**src/rtl/mem_access_ctrl_if.sv**
```systemverilog
// Memory-side bus of mem_access_ctrl: one request/acknowledge transaction per access.
// Handshake: the master raises mem_req with mem_we/mem_addr/mem_wdata/mem_be and holds all of
// them stable until the slave returns a single-cycle mem_ack (mem_rdata valid in that cycle);
// mem_req drops on the following edge. mem_ack while mem_req is low has no meaning.
interface mem_access_ctrl_if;
  logic        mem_req;
  logic        mem_we;
  logic [31:0] mem_addr;
  logic [31:0] mem_wdata;
  logic [3:0]  mem_be;
  logic        mem_ack;
  logic [31:0] mem_rdata;

  modport master (
    output mem_req, mem_we, mem_addr, mem_wdata, mem_be,
    input  mem_ack, mem_rdata
  );

  modport slave (
    input  mem_req, mem_we, mem_addr, mem_wdata, mem_be,
    output mem_ack, mem_rdata
  );
endinterface

```
**src/rtl/mem_access_ctrl.sv**
```systemverilog
// Memory-stage load/store controller: one bus access per instruction, pipeline stalled meanwhile.
// Optional macro MEM_TIMEOUT_EN adds an ACCESS timeout that raises AccessFaultM for one cycle.
module mem_access_ctrl #(
  parameter int TIMEOUT_CYCLES = 15
) (
  input  logic        clk,
  input  logic        reset,
  input  logic        MemReadM,
  input  logic        MemWriteM,
  input  logic [31:0] AddressM,
  input  logic [31:0] WriteDataM,
  input  logic [2:0]  Funct3M,
  output logic        StallM,
  output logic        MisalignedM,
  output logic [31:0] ReadDataW,
  mem_access_ctrl_if.master mem,
  output logic        AccessFaultM,
  output logic [1:0]  fsm_state
);

  typedef enum logic [1:0] {
    IDLE   = 2'd0,
    ACCESS = 2'd1,
    DONE   = 2'd2
  } state_t;

  state_t      state;
  logic        request;
  logic        size_illegal;
  logic        misaligned;
  logic        legal_req;
  logic [3:0]  be_next;
  logic [31:0] wdata_next;
  logic        load_pending;
  logic [2:0]  ld_funct3;
  logic [1:0]  ld_off;
  logic [7:0]  ld_byte;
  logic [15:0] ld_half;
  logic [31:0] load_value;

  if (TIMEOUT_CYCLES < 1) begin : g_bad_timeout
    $error("TIMEOUT_CYCLES must be at least 1");
  end

  always_comb begin
    request      = MemReadM | MemWriteM;
    size_illegal = (Funct3M == 3'b011) || (Funct3M == 3'b110) || (Funct3M == 3'b111);
    case (Funct3M[1:0])
      2'b01:   misaligned = AddressM[0];
      2'b10:   misaligned = |AddressM[1:0];
      default: misaligned = 1'b0;
    endcase
    MisalignedM = request & (size_illegal | misaligned);
    legal_req   = request & ~MisalignedM;
    StallM      = ((state == IDLE) && legal_req) || (state == ACCESS);
  end

  // Store lanes are replicated so the memory only needs the byte enables to pick the target.
  always_comb begin
    case (Funct3M[1:0])
      2'b00: begin
        be_next    = 4'b0001 << AddressM[1:0];
        wdata_next = {4{WriteDataM[7:0]}};
      end
      2'b01: begin
        be_next    = 4'b0011 << {AddressM[1], 1'b0};
        wdata_next = {2{WriteDataM[15:0]}};
      end
      default: begin
        be_next    = 4'b1111;
        wdata_next = WriteDataM;
      end
    endcase
  end

  always_comb begin
    ld_byte = mem.mem_rdata[8*ld_off +: 8];
    ld_half = ld_off[1] ? mem.mem_rdata[31:16] : mem.mem_rdata[15:0];
    case (ld_funct3)
      3'b000:  load_value = {{24{ld_byte[7]}}, ld_byte};
      3'b100:  load_value = {24'd0, ld_byte};
      3'b001:  load_value = {{16{ld_half[15]}}, ld_half};
      3'b101:  load_value = {16'd0, ld_half};
      default: load_value = mem.mem_rdata;
    endcase
  end

`ifdef MEM_TIMEOUT_EN
  localparam int TO_W = $clog2(TIMEOUT_CYCLES + 1);
  logic [TO_W-1:0] timeout_cnt;
  logic            access_fault;
`endif

  always_ff @(posedge clk or negedge reset) begin
    if (!reset) begin
      state         <= IDLE;
      mem.mem_req   <= 1'b0;
      mem.mem_we    <= 1'b0;
      mem.mem_addr  <= 32'd0;
      mem.mem_wdata <= 32'd0;
      mem.mem_be    <= 4'd0;
      ReadDataW     <= 32'd0;
      load_pending  <= 1'b0;
      ld_funct3     <= 3'd0;
      ld_off        <= 2'd0;
`ifdef MEM_TIMEOUT_EN
      timeout_cnt   <= '0;
      access_fault  <= 1'b0;
`endif
    end else begin
`ifdef MEM_TIMEOUT_EN
      access_fault <= 1'b0;
`endif
      case (state)
        IDLE: begin
          if (legal_req) begin
            mem.mem_req   <= 1'b1;
            mem.mem_we    <= MemWriteM;
            mem.mem_addr  <= {AddressM[31:2], 2'b00};
            mem.mem_wdata <= wdata_next;
            mem.mem_be    <= be_next;
            load_pending  <= ~MemWriteM;
            ld_funct3     <= Funct3M;
            ld_off        <= AddressM[1:0];
`ifdef MEM_TIMEOUT_EN
            timeout_cnt   <= '0;
`endif
            state         <= ACCESS;
          end
        end
        ACCESS: begin
          if (mem.mem_ack) begin
            mem.mem_req <= 1'b0;
            if (load_pending) ReadDataW <= load_value;
            state       <= DONE;
          end
`ifdef MEM_TIMEOUT_EN
          else if (timeout_cnt == TO_W'(TIMEOUT_CYCLES - 1)) begin
            mem.mem_req  <= 1'b0;
            access_fault <= 1'b1;
            state        <= DONE;
          end else begin
            timeout_cnt <= timeout_cnt + 1'b1;
          end
`endif
        end
        // DONE lets the stalled instruction retire; its still-present request is not re-issued.
        DONE:    state <= IDLE;
        default: state <= IDLE;
      endcase
    end
  end

`ifdef MEM_TIMEOUT_EN
  assign AccessFaultM = access_fault;
`else
  assign AccessFaultM = 1'b0;
`endif

  assign fsm_state = state;

endmodule

```
**src/flat_wrapper.sv**
```systemverilog
// flat-port wrapper written by rule: the top's interface ports become plain ports
module mem_access_ctrl_flat 
#(
  parameter int TIMEOUT_CYCLES = 15
)
  (clk, reset, MemReadM, MemWriteM, AddressM, WriteDataM, Funct3M, StallM, MisalignedM, ReadDataW, AccessFaultM, fsm_state, mem_mem_req, mem_mem_we, mem_mem_addr, mem_mem_wdata, mem_mem_be, mem_mem_ack, mem_mem_rdata);
  mem_access_ctrl_if mem_i ();
  input  logic clk;
  input  logic reset;
  input  logic MemReadM;
  input  logic MemWriteM;
  input  logic [31:0] AddressM;
  input  logic [31:0] WriteDataM;
  input  logic [2:0] Funct3M;
  output logic StallM;
  output logic MisalignedM;
  output logic [31:0] ReadDataW;
  output logic AccessFaultM;
  output logic [1:0] fsm_state;
  output wire logic [$bits(mem_i.mem_req)-1:0] mem_mem_req;
  output wire logic [$bits(mem_i.mem_we)-1:0] mem_mem_we;
  output wire logic [$bits(mem_i.mem_addr)-1:0] mem_mem_addr;
  output wire logic [$bits(mem_i.mem_wdata)-1:0] mem_mem_wdata;
  output wire logic [$bits(mem_i.mem_be)-1:0] mem_mem_be;
  input wire logic [$bits(mem_i.mem_ack)-1:0] mem_mem_ack;
  input wire logic [$bits(mem_i.mem_rdata)-1:0] mem_mem_rdata;
  assign mem_mem_req = mem_i.mem_req;
  assign mem_mem_we = mem_i.mem_we;
  assign mem_mem_addr = mem_i.mem_addr;
  assign mem_mem_wdata = mem_i.mem_wdata;
  assign mem_mem_be = mem_i.mem_be;
  assign mem_i.mem_ack = mem_mem_ack;
  assign mem_i.mem_rdata = mem_mem_rdata;
  mem_access_ctrl #(.TIMEOUT_CYCLES(TIMEOUT_CYCLES)) u_core (.clk(clk), .reset(reset), .MemReadM(MemReadM), .MemWriteM(MemWriteM), .AddressM(AddressM), .WriteDataM(WriteDataM), .Funct3M(Funct3M), .StallM(StallM), .MisalignedM(MisalignedM), .ReadDataW(ReadDataW), .mem(mem_i), .AccessFaultM(AccessFaultM), .fsm_state(fsm_state));
endmodule
```
**config.mk**
```make
export PLATFORM = ihp-sg13g2
export DESIGN_NAME = mem_access_ctrl_flat
export DESIGN_NICKNAME = d
export VERILOG_FILES = /design/src/rtl/mem_access_ctrl_if.sv /design/src/rtl/mem_access_ctrl.sv /design/src/flat_wrapper.sv
export SDC_FILE = /design/constraint.sdc
export NUM_CORES = 1
export LEC_CHECK = 0
export BUFFER_PORTS_ARGS = -buffer_cell sg13g2_buf_2
export CAP_MARGIN = 20
export CORE_AREA = 18 18 176 179
export DETAILED_ROUTE_END_ITERATION = 16
export DIE_AREA = 0 0 194 197
export PLACE_DENSITY = 0.66
export SLEW_MARGIN = 20
export SYNTH_ARGS = -nofsm -noshare
export SYNTH_HDL_FRONTEND = slang
export SYNTH_SLANG_ARGS = --single-unit
```
**constraint.sdc**
```tcl
create_clock -name clk -period 1.8 [get_ports clk]
set_clock_uncertainty 0.2 [all_clocks]
set_input_delay 0.45 -clock clk [delete_from_list [all_inputs] [get_ports clk]]
set_output_delay 0.45 -clock clk [all_outputs]
set_load 0.03 [all_outputs]
```
==> impl_metrics.ini, run 1 <==
[outcome]
status = complete, but fails checks
violations = max-fanout violations

[critical_path]
critPathMaxFanout = 2
worstPathArrival_ns = 1.11
crit_required_ns = 1.15
r2r-start = u_core.ld_off[1]$_DFFE_PN0P_
r2r-end = u_core.ReadDataW[21]$_DFFE_PN0P_
critPathKind = input pin to output port
cp-start-kind = input pin
rrSetupSlack_ns = 0.23
worstRegToRegCells = 6
cp-end-kind = output port

[routing]
firstDrtPassIters = 4
drc = 0
wire_per_inst_um = 30.6
wl_metal4_um = 431
num_vias = 4207
via_per_inst = 5.83
routed.top_layer = Metal4
finalWirelength_um = 22100
drtIter0Drc = 146
route.metal3.wl_um = 10800
antenna_left = 0
wl_metal2_um = 10800

[clock_network]
cts_max_level = 4
clock_path_buffers = 2
cts_buffers = 17
cts_hold_buf = 0
cts_tree = done
clk_pin_slew_ns = 0.03
cts_sinks = 108
root_buffer = buf_8
insertion_delay_ns = 0.30

[place]
numPortBuffers = 207
dp_slack_ns = -0.00878
dp.final_hpwl_um = 18600
gp_congestion = 0.593

[flow_run]
cap_violations = 0

[floorplan]
core_area_sq_mm = 0.0250
initial_utilization = 0.391
dieArea_sq_mm = 0.0382
die_y_um = 197
num_io_pins = 211
rows = 42
fp.dieW_um = 194
nWellTaps = 0

[power]
finalPower_mw = 11.2
cellPowerDensity_mw_per_mm2 = 893
ir_drop_uv = 75700
p_leak_nw = 874

[finish]
final_common_cell = buf_2
drive_above_1_share = 0.346
antenna_cells = 0
n_fill_cell = 1410
utilization = 0.501
nets = 824
area_growth_pct = 28.1
layout_common_cells = 214 x buf_2, 108 x dfrbpq_1, 99 x mux2_1

[yosys]
yosys.area.top_type_share = 0.541
ys_ff_latch = 108
yosys_warnings = 1
synthCells = 457
ys.flop_type = dfrbpq_1
synthDistinctLibCells = 26
yosys-top-cells-area = dfrbpq_1 54%, mux2_1 18%, a221oi_1 4.9%, buf_16 4.2%, o21ai_1 2.5%
yosysSeqAreaShare = 0.541
netlist_area_sq_mm = 0.00978
yosysTopAreaCell = dfrbpq_1
avgSynthCellArea_sq_um = 21.4

[worst_hold_path]
holdPathStages = 2
min_to = u_core.ReadDataW[4]$_DFFE_PN0P_
hp-class = flip-flop to flip-flop
hp-start = u_core.ReadDataW[4]$_DFFE_PN0P_

[global_route]
antenna_found_initial = 0
grt_start_max_net_pins = 17
grt_pass1_wl_um = 33000
grt_pass1_vias = 4727
overflow = 0
grt_use_total = 0.0765

[timing]
layout_setup_ws_ns = 0.0444
tightest_slew_ns = 0.245
rsz0062_at_grt = true
fin_crit_ns = 1.76
hold_slack_ns = 0.0839
final_hold_viol_count = 0
drv_fanout = 1
finalSetupViolations = 0
min_period_over_period = 0.975
clock.fmax_ghz = 0.570
max_slew_margin = 0.902
maxSlewViolCount = 0
==> cell usage after synthesis, drive strengths merged, types with 2 or more instances <==
library cell / instances
nor2: 32
dfrbpq: 108
or2: 3
a221oi: 33
mux2: 99
a22oi: 2
nand2: 31
and2: 17
a21o: 10
nand2b: 2
buf: 39
o21ai: 27
nor2b: 20
inv: 9
and3: 7
a21oi: 12
==> worst max-delay path by stage <==
| stage | startpoint | end | slack (ns) | cells past startpoint |
|---|---|---|---|---|
| CTS | Funct3M[0] | StallM | 0.02 | 7 |
| detailed placement | Funct3M[0] | u_core.mem.mem_addr[6]$_DFFE_PN0P_ | -0.009 | 7 |
| floorplan | Funct3M[0] | StallM | 0.16 | 4 |
| global route | AddressM[1] | StallM | -0.02 | 7 |
| finish | AddressM[1] | StallM | 0.04 | 7 |
| global placement | AddressM[0] | StallM | -0.005 | 6 |
==> layout make-up <==
type	instances	area [sq um]	share of cell area
clock buffers	17	749	0.0598
clock inverters	4	21.8	0.00174
inverters	9	49.0	0.00391
multi-input cells	300	3790	0.302
flip-flops and latches	108	5290	0.422
tie cells	3	21.8	0.00174
repair buffers	281	2610	0.208
==> power breakdown <==
| group | switching, mW | total [mW] | internal (mW) |
|---|---|---|---|
| Sequential | 0.451 | 5.31 | 4.86 |
| Clock | 0.673 | 2.01 | 1.34 |
| Combinational | 2.20 | 3.87 | 1.68 |
| Total | 3.32 | 11.2 | 7.87 |
==> state kept, by name, summed over array words and instances (netlist names), 2 cells and up <==
name and count:
u_core.mem.mem_be 4, u_core.mem.mem_wdata 32, u_core.mem.mem_addr 30, u_core.ld_off 2, u_core.fsm_state 2, u_core.ld_funct3 3
u_core.ReadDataW 32
==> timing repair <==
action	CTS	global route
resized for setup	0	8
setup buffers	1	0
setup endpoints to repair	1	1
pin swaps	1	3
==> per-layer routing <==
metal | track usage | vias to the layer above
Metal4 | 0 | 0
Metal3 | 0.135 | 78
Metal5 | 0 | -
Metal2 | 0.174 | 1896
Metal1 | - | 2233
==> worst max-delay path: stages <==
cell and delay (ns):
buf_16 0.06, nor4_2 0.16, o21ai_1 0.09, buf_2 0.09, nor2b_2 0.09, nor2_2 0.07, buf_8 0.09
==> kinds of logic (layout without fill, tap and decap cells) <==
| kind of cell | count (synthesis) | after routing | synth area share |
|---|---|---|---|
| AOI/OAI and AO/OA | 84 | 84 | 0.100 |
| other | 1 | 3 | 0.000742 |
| and+or+nand+nor | 117 | 117 | 0.103 |
| buffers and inverters | 48 | 311 | 0.0716 |
| DFF | 108 | 108 | 0.541 |
| muxes | 99 | 99 | 0.184 |
==> through the flow <==
step | instance area, sq um | instances | TNS, ns
after floorplan | 9800 | 459 | 0
after global placement | 11700 | 700 | -0.00818
after detailed placement | 11700 | 700 | -0.0212
after CTS | 12400 | 722 | 0
after global routing | 12500 | 722 | -0.0156
final | 12500 | 722 | 0
(Power assumes the default switching activity.)
==> inputs of run 2 (changes only) <==
--- a/config.mk
+++ b/config.mk
@@ -8,6 +8,7 @@
 export BUFFER_PORTS_ARGS = -buffer_cell sg13g2_buf_2
 export CAP_MARGIN = 20
 export CORE_AREA = 18 18 176 179
+export CTS_BUF_LIST = sg13g2_buf_8
 export DETAILED_ROUTE_END_ITERATION = 16
 export DIE_AREA = 0 0 194 197
 export PLACE_DENSITY = 0.66
==> impl_metrics.ini, run 2 (synthesis results as in run 1) <==
[critical_path]
r2r-end = u_core.ReadDataW[21]$_DFFE_PN0P_
rrSetupSlack_ns = 0.21
worstPathArrival_ns = 1.11
critPathMaxFanout = 2
worstRegToRegCells = 6
crit_required_ns = 1.15
cp-end-kind = output port
critPathKind = input pin to output port
cp-start-kind = input pin
r2r-start = u_core.ld_off[1]$_DFFE_PN0P_

[clock_network]
cts_max_level = 4
root_buffer = buf_8
cts_tree = done
clock_path_buffers = 2
cts_buffers = 17
cts_sinks = 108
clk_pin_slew_ns = 0.03
insertion_delay_ns = 0.23

[timing]
rsz0062_at_grt = true
final_hold_viol_count = 0
max_slew_margin = 0.901
drv_fanout = 1
clock.fmax_ghz = 0.570
maxSlewViolCount = 0
tightest_slew_ns = 0.247
min_period_over_period = 0.975
fin_crit_ns = 1.76
finalSetupViolations = 0
tns_ns = 0

[floorplan]
nWellTaps = 0
initial_utilization = 0.391
dieArea_sq_mm = 0.0382
core_area_sq_mm = 0.0250
rows = 42
die_y_um = 197
fp.dieW_um = 194
num_io_pins = 211

[place]
placed_area_sq_mm = 0.0117
gp_congestion = 0.593
numPortBuffers = 207
dp.final_hpwl_um = 18600
dpl.cell_count = 700

[power]
ir_drop_uv = 4910
cellPowerDensity_mw_per_mm2 = 857
p_leak_nw = 883

[outcome]
status = complete, but fails checks
violations = max-fanout violations

[routing]
wire_per_inst_um = 30.6
finalWirelength_um = 22100
drc = 0
num_vias = 4155
via_per_inst = 5.75
antenna_left = 0
firstDrtPassIters = 4
drtIter0Drc = 167

[global_route]
grt_pass1_vias = 4719
antenna_found_initial = 0
grt_use_total = 0.0764
grt_pass1_wl_um = 33000
grt_start_max_net_pins = 17
overflow = 0

[worst_hold_path]
min_to = u_core.ReadDataW[4]$_DFFE_PN0P_
holdPathStages = 2
hp-start = u_core.ReadDataW[4]$_DFFE_PN0P_
hp-class = flip-flop to flip-flop

[finish]
drive_above_1_share = 0.346
area_growth_pct = 24.5
layout_common_cells = 214 x buf_2, 108 x dfrbpq_1, 99 x mux2_1
antenna_cells = 0
stdcell_area_sq_mm = 0.0122
final_common_cell = buf_2
largest_registers = u_core.ReadDataW: 32 flops, u_core.mem.mem_wdata: 32 flops, u_core.mem.mem_addr: 30 flops
nets = 824
final_cells = 722

[flow_run]
cap_violations = 0
==> run 2: cell types whose count changed in the layout (fill, tap and decap cells not counted) <==
cell / previous run / this run
buf_8: 7 / 23
buf_16: 17 / 1
==> run 2: worst max-delay path, cell delays in order <==
cell and delay (ns):
buf_16 0.06, nor4_2 0.16, o21ai_1 0.09, buf_2 0.09
nor2b_2 0.09, nor2_2 0.07, buf_8 0.09
==> run 2: area by class of cell <==
| class | instances | area (sq um) |
|---|---|---|
| tie cells | 3 | 21.8 |
| clock buffers | 17 | 401 |
| repair buffers | 281 | 2610 |
| fillers | 1447 | 12800 |
| clock inverters | 4 | 21.8 |
| flip-flops and latches | 108 | 5290 |
| inverters | 9 | 49.0 |
| multi-input cells | 300 | 3790 |
==> run 2: report_power, final <==
part	switching [mW]	internal [mW]
logic	2.20	1.68
clock network	0.560	0.696
registers	0.450	4.85
total	3.21	7.23
==> run 2: how the worst max path moves through the flow <==
stage,from,end,slack (ns),depth (start not counted)
after floorplan,Funct3M[0],StallM,0.16,4
after global routing,AddressM[1],StallM,-0.02,7
final,AddressM[1],StallM,0.04,7
after global placement,AddressM[0],StallM,-0.005,6
after detailed placement,Funct3M[0],u_core.mem.mem_addr[6]$_DFFE_PN0P_,-0.009,7
after CTS,Funct3M[0],StallM,0.02,7
==> run 2: per-stage QoR <==
stage | hold WS, ns | worst slack, ns | utilization | power (mW)
after floorplan | 0.0990 | 0.160 | - | 7.91
after global placement | 0.0765 | -0.00492 | 0.467 | 9.16
after detailed placement | 0.0801 | -0.00878 | 0.467 | 9.24
after CTS | 0.0902 | 0.0163 | 0.484 | 10.5
after global routing | 0.107 | -0.0156 | 0.487 | 11.0
final | 0.0855 | 0.0446 | 0.487 | 10.4
==> run 2: metal layers <==
layer,global-route usage,vias up,share of wire,wire (um)
Metal1,-,2232,-,-
Metal2,0.175,1876,0.50,11000
Metal4,0,0,0.011,244
Metal3,0.134,47,0.49,10800
Metal5,0,-,0,0
==> run 2: what timing repair did <==
action	CTS	global route
setup buffers	1	0
pin swaps	1	3
gates resized for setup	0	8
endpoints found under the setup margin	1	1
hold buffers	0	0
